<file path="src/rtl/end_screen_ctrl.sv">
// End-of-game sequencer: freeze, fade, win overlay with blink, restart.
// Also the final registered pixel stage driving the VGA colour.
module end_screen_ctrl #(
    parameter int unsigned FREEZE_FRAMES   = 60,
    parameter int unsigned FADE_FRAMES     = 15,
    parameter int unsigned BLINK_FRAMES    = 30,
    parameter int unsigned MIN_SHOW_FRAMES = 90,
    parameter int unsigned TIMEOUT_FRAMES  = 600
) (
    input  logic        clk,
    input  logic        resetN,
    input  logic        startOfFrame,
    input  logic        gameEnded,
    input  logic        playerWon,
    input  logic        restartKey,
    input  logic [11:0] backgroundRGB,
    input  logic        win_screen_dr,
    input  logic [11:0] win_screen_RGB,
    output logic [11:0] RGBout,
    output logic        freezeGame,
    output logic        restartGame,
    output logic        showingEnd
);

    localparam logic [9:0] FREEZE_LAST  = 10'(FREEZE_FRAMES - 1);
    localparam logic [9:0] FADE_LAST    = 10'(FADE_FRAMES - 1);
    localparam logic [9:0] BLINK_LAST   = 10'(BLINK_FRAMES - 1);
    localparam logic [9:0] MIN_SHOW     = 10'(MIN_SHOW_FRAMES);
    localparam logic [9:0] TIMEOUT_LAST = 10'(TIMEOUT_FRAMES - 1);

    typedef enum logic [2:0] {
        S_PLAY,
        S_FREEZE,
        S_FADE,
        S_SHOW,
        S_RESTART,
        S_WAIT_REL
    } state_t;

    state_t      state_q, state_d;
    logic [9:0]  fcnt_q, fcnt_d;
    logic [9:0]  step_q, step_d;
    logic [9:0]  step_last;
    logic [1:0]  dim_q, dim_d;
    logic        blink_q, blink_d;
    logic        won_q, won_d;
    logic [11:0] rgb_q, rgb_d;
    logic [11:0] dimmed;
    logic        key_ok, timeout;

    always_comb begin
        state_d = state_q;
        dim_d   = dim_q;
        blink_d = blink_q;
        won_d   = won_q;
        key_ok  = restartKey && (fcnt_q >= MIN_SHOW);
        timeout = startOfFrame && (fcnt_q == TIMEOUT_LAST);

        unique case (state_q)
            S_PLAY: begin
                dim_d = 2'd0;
                if (gameEnded) begin
                    won_d   = playerWon;
                    state_d = S_FREEZE;
                end
            end
            S_FREEZE: begin
                dim_d = 2'd0;
                if (startOfFrame && fcnt_q == FREEZE_LAST)
                    state_d = S_FADE;
            end
            S_FADE: begin
                if (startOfFrame && step_q == FADE_LAST) begin
                    dim_d = (dim_q == 2'd2) ? dim_q : dim_q + 2'd1;
                    if (dim_d == 2'd2)
                        state_d = S_SHOW;
                end
            end
            S_SHOW: begin
                if (startOfFrame && step_q == BLINK_LAST)
                    blink_d = ~blink_q;
                if (key_ok || timeout)
                    state_d = S_RESTART;
            end
            S_RESTART: state_d = S_WAIT_REL;
            S_WAIT_REL: begin
                if (!restartKey && !gameEnded) begin
                    state_d = S_PLAY;
                    dim_d   = 2'd0;
                end
            end
            default: state_d = S_PLAY;
        endcase

        if (state_d == S_SHOW && state_q != S_SHOW)
            blink_d = 1'b1;
    end

    // step wraps per fade step or blink half-period; fcnt is time-in-state
    always_comb begin
        step_last = 10'd0;
        if (state_q == S_FADE)
            step_last = FADE_LAST;
        else if (state_q == S_SHOW)
            step_last = BLINK_LAST;

        fcnt_d = fcnt_q;
        step_d = step_q;
        if (state_d != state_q) begin
            fcnt_d = 10'd0;
            step_d = 10'd0;
        end else if (startOfFrame) begin
            fcnt_d = fcnt_q + 10'd1;
            step_d = (step_q == step_last) ? 10'd0 : step_q + 10'd1;
        end
    end

    always_comb begin
        dimmed = {backgroundRGB[11:8] >> dim_q,
                  backgroundRGB[7:4] >> dim_q,
                  backgroundRGB[3:0] >> dim_q};
        rgb_d  = dimmed;
        if (state_q == S_SHOW && won_q && blink_q && win_screen_dr)
            rgb_d = win_screen_RGB;
    end

    always_ff @(posedge clk or negedge resetN) begin
        if (!resetN) begin
            state_q <= S_PLAY;
            fcnt_q  <= 10'd0;
            step_q  <= 10'd0;
            dim_q   <= 2'd0;
            blink_q <= 1'b1;
            won_q   <= 1'b0;
            rgb_q   <= 12'h000;
        end else begin
            state_q <= state_d;
            fcnt_q  <= fcnt_d;
            step_q  <= step_d;
            dim_q   <= dim_d;
            blink_q <= blink_d;
            won_q   <= won_d;
            rgb_q   <= rgb_d;
        end
    end

    assign RGBout      = rgb_q;
    assign freezeGame  = (state_q != S_PLAY);
    assign restartGame = (state_q == S_RESTART);
    assign showingEnd  = state_q inside {S_FADE, S_SHOW, S_RESTART};

endmodule

</file>
<file path="config.mk">
export PLATFORM = ihp-sg13g2
export DESIGN_NAME = end_screen_ctrl
export DESIGN_NICKNAME = d
export VERILOG_FILES = /design/src/rtl/end_screen_ctrl.sv
export SDC_FILE = /design/constraint.sdc
export NUM_CORES = 1
export LEC_CHECK = 0
export ABC_CLOCK_PERIOD_IN_PS = 1800
export BUFFER_PORTS_ARGS = -buffer_cell sg13g2_buf_2
export CAP_MARGIN = 10
export CELL_PAD_IN_SITES_DETAIL_PLACEMENT = 1
export CELL_PAD_IN_SITES_GLOBAL_PLACEMENT = 1
export CORE_MARGIN = 18
export CORE_UTILIZATION = 48
export CTS_CLUSTER_DIAMETER = 50
export CTS_CLUSTER_SIZE = 5
export DETAILED_ROUTE_END_ITERATION = 7
export HOLD_SLACK_MARGIN = 0.06
export PLACE_DENSITY = 0.86
export SYNTH_ARGS = -nofsm -noshare
export SYNTH_HDL_FRONTEND = slang
export SYNTH_SLANG_ARGS = --single-unit
</file>
<file path="constraint.sdc">
create_clock -name clk -period 1.8 [get_ports clk]
set_input_delay 0 -clock clk [delete_from_list [all_inputs] [get_ports clk]]
set_output_delay 0 -clock clk [all_outputs]
set_load 0.05 [all_outputs]
</file>
==> metrics.log, run 1 <==
[metrics] Area contributors post-synth: sg13g2_dfrbpq_1, sg13g2_nor3_1, sg13g2_mux2_1, sg13g2_xor2_1, sg13g2_nand2_1
[metrics] FF+latch count, synth: 39
[metrics] DR DRC count: 0
[metrics] Finish-stage setup viols: 0
[metrics] Critical path destination: RGBout[1]
[metrics] # port buffers: 45
[metrics] mean instance size in the synthesized netlist: 16.8 µm²
[metrics] antenna violations before repair: 0
[metrics] clock tree from TritonCTS: done
[metrics] number of distinct standard cells referenced by the synthesized netlist: 31
[metrics] DPL Wire Length: 6.68 mm
[metrics] result of the run: finished, final reports clean
[metrics] register-to-register path setup slack: 0.15 ns
[metrics] crit path from: state_q[0]
[metrics] final setup slack of the worst path: 0.149 ns
[metrics] top-count cell post-synth: sg13g2_dfrbpq_1
[metrics] number of nets produced by synthesis: 281
[metrics] Metal4 capacity usage during global routing: 0.201%
[metrics] final hold violation count: 0
[metrics] number of placed I/O pins: 46
[metrics] pins over their fanout limit: 0
[metrics] max-cap viol count: 0
[metrics] worst-case clock skew: 0.00931 ns
[metrics] most used cell along the critical path: sg13g2_buf_2
[metrics] die extent in x: 129 µm
[metrics] number of global-route vias before repair: 2149
[metrics] post-route cell area: 5050 µm²
[metrics] clock input transition at the sequential cells of the worst setup and hold paths: 0.05 ns
[metrics] highest clock rate: 606 MHz
[metrics] portion of the post-synthesis area used by sequential elements: 45.6%
[metrics] Syn-to-layout area delta: 20.6%
[metrics] peak supply drop: 7090 µV
[metrics] buffers from clock root to sink, at most: 2
[metrics] average wire per standard cell: 30.5 µm
[metrics] Die ar.: 16700 µm²
[metrics] Tap Cells: 0
[metrics] most utilized layer in the global route result: Metal2
[metrics] Antenna Nets Post-Route: 0
[metrics] Metal3 demand-to-capacity share in global routing: 10.9%
[metrics] number of H-tree branching levels: 3
[metrics] Core Rows: 24
[metrics] Hold Path Class: input port to flop
[metrics] post-synth top area cell: sg13g2_dfrbpq_1
[metrics] Overflow after GRT: 0
[metrics] Slew Limit Headroom: 85.1%
[metrics] Filler cells: 569
[metrics] total negative slack for setup checks: 0 ns
[metrics] final worst-path cycle share: 91.7%
[metrics] slew at the pin closest to its max-slew limit: 0.373 ns
[metrics] global-route wire length before repair: 15.3 mm
[metrics] pin count of the biggest net entering global routing: 9
[metrics] netlist area before placement: 4190 µm²
[metrics] total placed instance area: 4530 µm²
[metrics] Stages on worst setup path: 7
[metrics] combined area of the multi-input logic cells: 2010 µm²
[metrics] initial core utilization: 49.6%
[metrics] violation count after the first detailed-route iteration: 163
[metrics] family of cells with the greatest summed delay on the critical path: buffers and inverters
[metrics] area inside the core boundary: 8450 µm²
[metrics] area taken by flip-flops and latches: 1910 µm²
[metrics] vias per cell: 6.49
[metrics] fraction of final layout cells sized beyond drive strength 1: 19.0%
[metrics] number of CTS-inserted buffers: 9
[metrics] global-route usage over all layers: 8.69%
[metrics] routed via count: 2179
[metrics] Place WS: 0.368 ns
[metrics] total leakage power: 205 nW
[metrics] final RePlAce weighted congestion: 0.439
[metrics] unrepaired setup endpoints after global routing: no
[metrics] most common flop cell mapped by yosys: sg13g2_dfrbpq_1
[metrics] total clock sinks: 39
[metrics] Largest stage delay, worst path: 0.44 ns
[metrics] worst path arrival time: 1.76 ns
[metrics] count of inserted antenna diode cells: 0
[metrics] series of cell instances along the critical path: buf_2 > nand3b_1 > nor3_2 > buf_2 > a221oi_1 > a21oi_1 > dlygate4sd3_1
[metrics] Net count, final: 368
[metrics] FF-to-FF Start: state_q[0]
[metrics] slowest cell on the critical path: sg13g2_dlygate4sd3_1
[metrics] cell at the root of the clock tree: sg13g2_buf_4
[metrics] count of TritonRoute iterations in the first routing pass: 4
[metrics] Total Routed Length: 10.2 mm
[metrics] insertion delay of the later-clocked pin in the worst-skew pair: 0.23 ns
[metrics] top post-synthesis cells by count: sg13g2_dfrbpq_1, sg13g2_nor3_1, sg13g2_nand2_1, sg13g2_nor2_1
[metrics] R2R depth: 7
[metrics] CP required: 1.90 ns
[metrics] critical path launch point type: flop
[metrics] area share of the leading cell type in the synthesized netlist: 45.6%
[metrics] CP Class: flop to flop
[metrics] shortest period the worst path allows: 1.65 ns
[metrics] utilization after layout: 59.8%
[metrics] routing usage on Metal2: 25.5%
[metrics] synthesized instance count: 250
[metrics] CP Buf/Inv Count: 3
[metrics] Worst setup EP type: flop
[metrics] Warnings, synthesis: 1
[metrics] Cell Pwr Density: 476 nW/µm²
[metrics] max-slew violation total from the final report: 0
[metrics] vertical die dimension: 129 µm
[metrics] critical path fanouts, max: 8
[metrics] endpoint of the lowest-slack register-to-register path: RGBout[1]
==> state kept, by name, indices dropped and copies added (netlist names) <==
name,flops
dim_q,2
step_q,10
blink_q,1
fcnt_q,10
state_q,3
RGBout,12
won_q,1
==> what timing repair did <==
item | 4_1_cts | 5_1_grt
hold buffers | 21 | 1
endpoints found under the hold margin | 16 | 1
setup buffers | 0 | 2
endpoints found under the setup margin | 0 | 6
resized for setup | 0 | 4
==> where the power goes <==
part / internal, mW / switching [mW]
Combinational: 0.259 / 0.298
Sequential: 1.36 / 0.0955
Clock: 0.185 / 0.205
==> metal layers <==
layer,part of all wire (%),routed length (µm),up-vias
Metal1,-,-,1077
Metal2,58,5950,1036
Metal3,36,3710,66
Metal4,5.6,576,0
Metal5,0,0,-
==> worst min path at each step <==
| stage | from | end | slack [ns] | depth (start not counted) |
|---|---|---|---|---|
| finish | startOfFrame | step_q[4] | 0.08 | 5 |
| global route | startOfFrame | step_q[4] | 0.08 | 5 |
| CTS | gameEnded | state_q[2] | 0.06 | 3 |
| detailed placement | win_screen_RGB[11] | RGBout[11] | 0.17 | 3 |
| global placement | win_screen_RGB[3] | RGBout[3] | 0.16 | 3 |
| floorplan | resetN | RGBout[0] | 0.1 | 0 |
==> worst reg2reg max path: stages, from the launching register on <==
cell,delay (ns)
sg13g2_dfrbpq_2,0.23
sg13g2_buf_2,0.14
sg13g2_nand3b_1,0.17
sg13g2_nor3_2,0.14
sg13g2_buf_2,0.17
sg13g2_a221oi_1,0.07
sg13g2_a21oi_1,0.16
sg13g2_dlygate4sd3_1,0.44
==> kinds of logic after synthesis <==
logic type	Yosys count	synth area share [%]
AOI/OAI and AO/OA	32	8.06
and+or+nand+nor	122	27.1
muxes	11	4.77
buffers and inverters	23	6.50
xor gates and xnor gates	23	7.97
DFF	39	45.6
==> area by class of cell <==
type | instances | share of cell area, %
flip-flops and latches | 39 | 37.9
repair buffers | 90 | 18.6
inverters | 9 | 0.970
multi-input cells | 188 | 39.8
clock buffers | 9 | 2.59
clock inverters | 1 | 0.108
==> through the flow <==
step | instances | hold WS [ns] | power [mW]
floorplan | 250 | 0.0954 | 1.82
global route | 336 | 0.0830 | 2.51
detailed placement | 303 | 0.170 | 1.96
finish | 336 | 0.0838 | 2.40
CTS | 334 | 0.0637 | 2.38
global placement | 303 | 0.163 | 1.94
==> placed cells by master, fill, tap and decap left out, types with 2 or more instances in the layout <==
master	instances
sg13g2_nor2b_2	2
sg13g2_nor4_1	4
sg13g2_mux2_1	11
sg13g2_a221oi_1	5
sg13g2_nand2b_1	8
sg13g2_dfrbpq_1	38
sg13g2_nor2_1	16
sg13g2_or4_1	3
sg13g2_xnor2_1	11
sg13g2_or2_1	2
sg13g2_buf_2	49
sg13g2_and3_1	3
sg13g2_nor3_1	27
sg13g2_or3_1	2
sg13g2_a21o_1	5
sg13g2_inv_1	10
sg13g2_nand3_1	9
sg13g2_buf_1	19
sg13g2_dlygate4sd3_1	22
sg13g2_nand3b_1	6
sg13g2_nor2b_1	5
sg13g2_a21oi_1	12
sg13g2_nand4_1	4
sg13g2_xor2_1	12
sg13g2_nand2_1	23
sg13g2_and2_1	4
sg13g2_buf_4	9
sg13g2_o21ai_1	9
(Power assumes the default switching activity.)
==> run 2: changes to the inputs <==
--- a/config.mk
+++ b/config.mk
@@ -5,7 +5,7 @@
 export SDC_FILE = /design/constraint.sdc
 export NUM_CORES = 1
 export LEC_CHECK = 0
-export ABC_CLOCK_PERIOD_IN_PS = 1800
+export ABC_CLOCK_PERIOD_IN_PS = 1950
 export BUFFER_PORTS_ARGS = -buffer_cell sg13g2_buf_2
 export CAP_MARGIN = 10
 export CELL_PAD_IN_SITES_DETAIL_PLACEMENT = 1
==> constraint.sdc (replaced) <==
create_clock -name clk -period 1.95 [get_ports clk]
set_input_delay 0 -clock clk [delete_from_list [all_inputs] [get_ports clk]]
set_output_delay 0 -clock clk [all_outputs]
set_load 0.05 [all_outputs]
==> metrics.log, run 2 (synthesis results as in run 1) <==
[metrics] Die ar.: 16700 µm² (unchanged)
[metrics] critical path fanouts, max: 8 (unchanged)
[metrics] Tap Cells: 0 (unchanged)
[metrics] Hold Path Class: input port to flop (unchanged)
[metrics] Cell Pwr Density: 440 nW/µm² (was 476 nW/µm²)
[metrics] fraction of final layout cells sized beyond drive strength 1: 18.1% (was 19.0%)
[metrics] DPL Wire Length: 6.48 mm (was 6.68 mm)
[metrics] average wire per standard cell: 30.1 µm (was 30.5 µm)
[metrics] clock input transition at the sequential cells of the worst setup and hold paths: 0.04 ns (was 0.05 ns)
[metrics] die extent in x: 129 µm (unchanged)
[metrics] peak supply drop: 6000 µV (was 7090 µV)
[metrics] Critical path destination: RGBout[5] (was RGBout[1])
[metrics] vias per cell: 6.53 (was 6.49)
[metrics] initial core utilization: 49.6% (unchanged)
[metrics] result of the run: finished, final reports clean (unchanged)
[metrics] violation count after the first detailed-route iteration: 99 (was 163)
[metrics] Overflow after GRT: 0 (unchanged)
[metrics] number of CTS-inserted buffers: 9 (unchanged)
[metrics] number of H-tree branching levels: 3 (unchanged)
[metrics] combined area of the multi-input logic cells: 2010 µm² (unchanged)
[metrics] Core Rows: 24 (unchanged)
[metrics] top library cells by usage in the layout, fill and taps aside: sg13g2_buf_2, sg13g2_dfrbpq_1, sg13g2_nor3_1 (unchanged)
[metrics] count of inserted antenna diode cells: 0 (unchanged)
[metrics] cell at the root of the clock tree: sg13g2_buf_4 (unchanged)
[metrics] Net count, final: 364 (was 368)
[metrics] FF-to-FF Start: state_q[0] (unchanged)
[metrics] area inside the core boundary: 8450 µm² (unchanged)
[metrics] vertical die dimension: 129 µm (unchanged)
[metrics] slew at the pin closest to its max-slew limit: 0.367 ns (was 0.373 ns)
[metrics] pins over their fanout limit: 0 (unchanged)
[metrics] max-cap viol count: 0 (unchanged)
[metrics] count of TritonRoute iterations in the first routing pass: 4 (unchanged)
[metrics] number of buffers inserted to repair setup after CTS: 0 (unchanged)
[metrics] area taken by flip-flops and latches: 1910 µm² (about the same)
[metrics] most common cell after layout, fill and taps aside: sg13g2_buf_2 (unchanged)
[metrics] final RePlAce weighted congestion: 0.438 (was 0.439)
[metrics] DR DRC count: 0 (unchanged)
[metrics] insertion delay of the later-clocked pin in the worst-skew pair: 0.23 ns (about the same)
[metrics] antenna violations before repair: 0 (unchanged)
[metrics] max FFs per register: 12 (unchanged)
[metrics] buffers from clock root to sink, at most: 2 (unchanged)
[metrics] Worst setup EP type: flop (unchanged)
[metrics] utilization after layout: 59.1% (was 59.8%)
[metrics] CP Class: flop to flop (unchanged)
[metrics] global-route usage over all layers: 8.51% (was 8.69%)
[metrics] Finish-stage setup viols: 0 (unchanged)
[metrics] Antenna Nets Post-Route: 0 (unchanged)
[metrics] final worst-path cycle share: 87.4% (was 91.7%)
[metrics] Filler cells: 556 (was 569)
[metrics] total negative slack for setup checks: 0 ns (unchanged)
[metrics] # port buffers: 45 (unchanged)
[metrics] shortest period the worst path allows: 1.70 ns (was 1.65 ns)
[metrics] highest clock rate: 587 MHz (was 606 MHz)
[metrics] routed via count: 2169 (was 2179)
[metrics] total clock sinks: 39 (unchanged)
[metrics] Syn-to-layout area delta: 19.3% (was 20.6%)
[metrics] critical path launch point type: flop (unchanged)
[metrics] pin count of the biggest net entering global routing: 9 (unchanged)
[metrics] R2R depth: 6 (was 7)
[metrics] final hold violation count: 0 (unchanged)
[metrics] worst path arrival time: 1.81 ns (was 1.76 ns)
[metrics] max-slew violation total from the final report: 0 (unchanged)
[metrics] total leakage power: 210 nW (was 205 nW)
[metrics] unrepaired setup endpoints after global routing: no (unchanged)
[metrics] global-route wire length before repair: 15.1 mm (was 15.3 mm)
[metrics] endpoint of the lowest-slack register-to-register path: RGBout[5] (was RGBout[1])
[metrics] CP required: 2.06 ns (was 1.90 ns)
[metrics] crit path from: state_q[0] (unchanged)
[metrics] clock tree from TritonCTS: done (unchanged)
[metrics] register-to-register path setup slack: 0.25 ns (was 0.15 ns)
[metrics] Total Routed Length: 10.0 mm (was 10.2 mm)
[metrics] worst-case clock skew: 0.00701 ns (was 0.00931 ns)
[metrics] number of placed I/O pins: 46 (unchanged)
[metrics] Slew Limit Headroom: 85.4% (was 85.1%)
[metrics] number of global-route vias before repair: 2206 (was 2149)
[run 2: cell count changes in the layout (fill, tap and decap cells not counted), sizes merged]
cell	previous run	this run
dlygate4sd3	22	20
buf	77	75
[run 2: worst max-delay path, stage by stage, from the launching register on]
cell	delay (ns)
sg13g2_dfrbpq_1	0.26
sg13g2_nand3b_1	0.20
sg13g2_nor3_2	0.30
sg13g2_buf_1	0.21
sg13g2_a221oi_1	0.08
sg13g2_a21oi_1	0.12
sg13g2_dlygate4sd3_1	0.41
[run 2: stage by stage]
| stage | cell area (µm²) | worst slack, ns | hold slack (ns) | std cells | power (mW) |
|---|---|---|---|---|---|
| 2_1_floorplan | 4190 | 0.762 | 0.0954 | 250 | 1.68 |
| 5_1_grt | 5000 | 0.101 | 0.0780 | 332 | 2.30 |
| 6_report | 5000 | 0.246 | 0.0744 | 332 | 2.20 |
| 4_1_cts | 4990 | 0.214 | 0.0679 | 332 | 2.18 |
| 3_5_place_dp | 4530 | 0.343 | 0.165 | 302 | 1.80 |
| 3_3_place_gp | 4530 | 0.466 | 0.166 | 302 | 1.79 |
[run 2: where the power goes]
group / internal, mW / switching (mW)
clock: 0.171 / 0.187
combinational: 0.227 / 0.267
sequential: 1.25 / 0.0939
[run 2: worst min-delay path by stage]
| stage | depth (start not counted) | end | startpoint |
|---|---|---|---|
| 2_1_floorplan | 0 | RGBout[0] | resetN |
| 3_3_place_gp | 3 | RGBout[7] | win_screen_RGB[7] |
| 3_5_place_dp | 3 | RGBout[7] | win_screen_RGB[7] |
| 4_1_cts | 4 | fcnt_q[2] | startOfFrame |
| 5_1_grt | 3 | won_q | gameEnded |
| 6_report | 4 | fcnt_q[2] | startOfFrame |
[run 2: layer usage]
metal	wire [µm]	share of wire, %	global-route usage [%]	vias up
Metal1	-	-	-	1069
Metal2	5530	55	22.7	1021
Metal3	3940	39	12.0	77
Metal4	495	4.9	0.689	2
Metal5	41	0.41	0	-
[run 2: layout make-up]
class	instances	share of cell area, %
clock inverters	1	0.109
multi-input cells	188	40.3
flip-flops and latches	39	38.2
inverters	9	0.980
repair buffers	86	17.8
clock buffers	9	2.61
[run 2: timing repair]
item | in CTS | in global routing
hold buffers | 20 | 0
endpoints found under the setup margin | 0 | 4
hold endpoints to repair | 17 | 0
gates resized for setup | 0 | 1
==> run 3: changes to the inputs <==
==> constraint.sdc (replaced) <==
create_clock -name clk -period 1.95 [get_ports clk]
set_input_delay 0.2925 -clock clk [delete_from_list [all_inputs] [get_ports clk]]
set_output_delay 0.2925 -clock clk [all_outputs]
set_load 0.05 [all_outputs]
==> metrics.log, run 3 (synthesis results as in run 1) <==
[metrics] result of the run: finished, final reports clean (unchanged)
[metrics] clock tree from TritonCTS: done (unchanged)
[metrics] DPL Wire Length: 6.78 mm (was 6.48 mm)
[metrics] fraction of power consumed by the clock network: 16.4% (was 16.3%)
[metrics] max-slew violation total from the final report: 0 (unchanged)
[metrics] CP Class: flop to output port (was flop to flop)
[metrics] # port buffers: 45 (unchanged)
[metrics] routed via count: 1937 (was 2169)
[metrics] CP required: 1.66 ns (was 2.06 ns)
[metrics] global-route usage over all layers: 7.41% (was 8.51%)
[metrics] Antenna Nets Post-Route: 0 (unchanged)
[metrics] Min Hold Slack: 0.224 ns (was 0.0744 ns)
[metrics] count of inserted antenna diode cells: 0 (unchanged)
[metrics] total leakage power: 227 nW (was 210 nW)
[metrics] final setup slack of the worst path: 0.454 ns (was 0.246 ns)
[metrics] fraction of power spent switching nets: 24.7% (was 24.9%)
[metrics] net switching power: 0.533 mW (was 0.548 mW)
[metrics] peak supply drop: 5000 µV (was 6000 µV)
[metrics] antenna violations before repair: 0 (unchanged)
[metrics] number of CTS-inserted buffers: 9 (unchanged)
[metrics] pins over their fanout limit: 0 (unchanged)
[metrics] final hold violation count: 0 (unchanged)
[metrics] worst path arrival time: 1.20 ns (was 1.81 ns)
[metrics] Hold Path Class: input port to flop (unchanged)
[metrics] Placed Cells: 303 (was 302)
[metrics] highest clock rate: 668 MHz (was 587 MHz)
[metrics] DR DRC count: 0 (unchanged)
[metrics] insertion delay of the later-clocked pin in the worst-skew pair: 0.23 ns (about the same)
[metrics] shortest period the worst path allows: 1.50 ns (was 1.70 ns)
[metrics] utilization after layout: 55.3% (was 59.1%)
[metrics] area inside the core boundary: 8450 µm² (unchanged)
[metrics] top library cells by usage in the layout, fill and taps aside: sg13g2_buf_2, sg13g2_dfrbpq_1, sg13g2_nor3_1 (unchanged)
[metrics] global-route wire length before repair: 13.5 mm (was 15.1 mm)
[metrics] Tap Cells: 0 (unchanged)
[metrics] max FFs per register: 12 (unchanged)
[metrics] total clock sinks: 39 (unchanged)
[metrics] slowest cell on the critical path: sg13g2_dfrbpq_1 (was sg13g2_dlygate4sd3_1)
[metrics] unrepaired setup endpoints after global routing: no (unchanged)
[metrics] Design Power: 2.16 mW (was 2.20 mW)
[metrics] number of gates resized after CTS: 0 (unchanged)
[metrics] Int Power: 1.63 mW (was 1.65 mW)
[metrics] violation count after the first detailed-route iteration: 133 (was 99)
[metrics] series of cell instances along the critical path: buf_1 > nor2_1 > and2_1 > or2_1 > buf_2 (was nand3b_1 > nor3_2 > buf_1 > a221oi_1 > a21oi_1 > dlygate4sd3_1)
[metrics] Logic pwr share: 21.2% (was 22.5%)
[metrics] Overflow after GRT: 0 (unchanged)
[metrics] Hold-fix buffers, CTS: 0 (was 20)
[metrics] most common cell after layout, fill and taps aside: sg13g2_buf_2 (unchanged)
[metrics] total negative slack for setup checks: 0 ns (unchanged)
[metrics] average wire per standard cell: 26.9 µm (was 30.1 µm)
[metrics] Slew Limit Headroom: 81.1% (was 85.4%)
[metrics] crit path from: state_q[1] (was state_q[0])
[metrics] buffers from clock root to sink, at most: 2 (unchanged)
[metrics] total placed instance area: 4530 µm² (about the same)
[metrics] Cell Pwr Density: 462 nW/µm² (was 440 nW/µm²)
[metrics] Place WS: 0.397 ns (was 0.343 ns)
[metrics] number of buffers inserted to repair setup after CTS: 0 (unchanged)
[metrics] Largest stage delay, worst path: 0.20 ns (was 0.41 ns)
[metrics] count of TritonRoute iterations in the first routing pass: 4 (unchanged)
[metrics] cell at the root of the clock tree: sg13g2_buf_4 (unchanged)
[metrics] Syn-to-layout area delta: 11.5% (was 19.3%)
[metrics] FF-to-FF Start: state_q[0] (unchanged)
[metrics] number of placed I/O pins: 46 (unchanged)
[metrics] CP Buf/Inv Count: 2 (unchanged)
[metrics] Core Rows: 24 (unchanged)
[metrics] number of H-tree branching levels: 3 (unchanged)
[metrics] Finish-stage setup viols: 0 (unchanged)
[metrics] family of cells with the greatest summed delay on the critical path: simple AND/OR/NAND/NOR gates (was buffers and inverters)
[metrics] number of global-route vias before repair: 2052 (was 2206)
[metrics] Die ar.: 16700 µm² (unchanged)
[metrics] die extent in x: 129 µm (unchanged)
[metrics] vias per cell: 6.19 (was 6.53)
[metrics] worst-case clock skew: 0.00809 ns (was 0.00701 ns)
[metrics] clock input transition at the sequential cells of the worst setup and hold paths: 0.04 ns (about the same)
[metrics] Worst setup EP type: output port (was flop)
[metrics] post-route cell area: 4670 µm² (was 5000 µm²)
[metrics] fraction of final layout cells sized beyond drive strength 1: 18.5% (was 18.1%)
[metrics] max-cap viol count: 0 (unchanged)
[metrics] final worst-path cycle share: 76.7% (was 87.4%)
[metrics] Total Routed Length: 8.43 mm (was 10.0 mm)
[metrics] initial core utilization: 49.6% (unchanged)
[metrics] critical path fanouts, max: 8 (unchanged)
[metrics] vertical die dimension: 129 µm (unchanged)
[metrics] critical path launch point type: flop (unchanged)
[metrics] Final Instance Count excl. Fillers: 313 (was 332)
[metrics] share of power burned in registers: 62.4% (was 61.3%)
[metrics] slew at the pin closest to its max-slew limit: 0.474 ns (was 0.367 ns)
[metrics] pin count of the biggest net entering global routing: 9 (unchanged)
[metrics] Worst Hold Launch: win_screen_RGB[7] (was startOfFrame)
[metrics] Net count, final: 345 (was 364)
[metrics] final RePlAce weighted congestion: 0.438 (about the same)
run 3: cell types whose count changed in the layout (fill, tap and decap cells not counted), sizes merged:
| cell | before | now |
|---|---|---|
| dlygate4sd3 | 20 | 0 |
| buf | 75 | 76 |
run 3: power groups by stage:
| stage | logic, mW | clock network (mW) | registers (mW) |
|---|---|---|---|
| floorplan | 0.313 | 0 | 1.36 |
| global placement | 0.437 | 0 | 1.36 |
| detailed placement | 0.453 | 0 | 1.36 |
| CTS | 0.460 | 0.361 | 1.35 |
| global route | 0.502 | 0.385 | 1.36 |
| finish | 0.457 | 0.354 | 1.35 |
run 3: tightest hold or removal path: stages:
cell and delay (ns):
sg13g2_buf_2 0.06, sg13g2_nand2_1 0.03, sg13g2_o21ai_1 0.04
run 3: final timing paths:
path	to	slack [ns]	depth (start not counted)
min in group asynchronous	RGBout[8]	0.30	1
max in group asynchronous	dim_q[0]	1.10	3
worst min register to register	won_q	0.33	1
worst max register to register	RGBout[4]	0.48	4
worst min-delay path	RGBout[7]	0.22	3
worst max-delay path	showingEnd	0.45	5
run 3: layout make-up:
| type | instances | area (µm²) |
|---|---|---|
| Timing Repair Buffer | 67 | 568 |
| Clock buffer | 9 | 131 |
| Inverter | 9 | 49.0 |
| Multi-Input combinational cell | 188 | 2000 |
| Fill cell | 574 | 3780 |
| Sequential cell | 39 | 1910 |
| Clock inverter | 1 | 5.44 |
run 3: metal layers:
metal | routed length, µm | GRT usage (%)
Metal4 | 141 | 0
Metal3 | 3390 | 10.3
Metal2 | 4900 | 20.6
Metal5 | 0 | 0
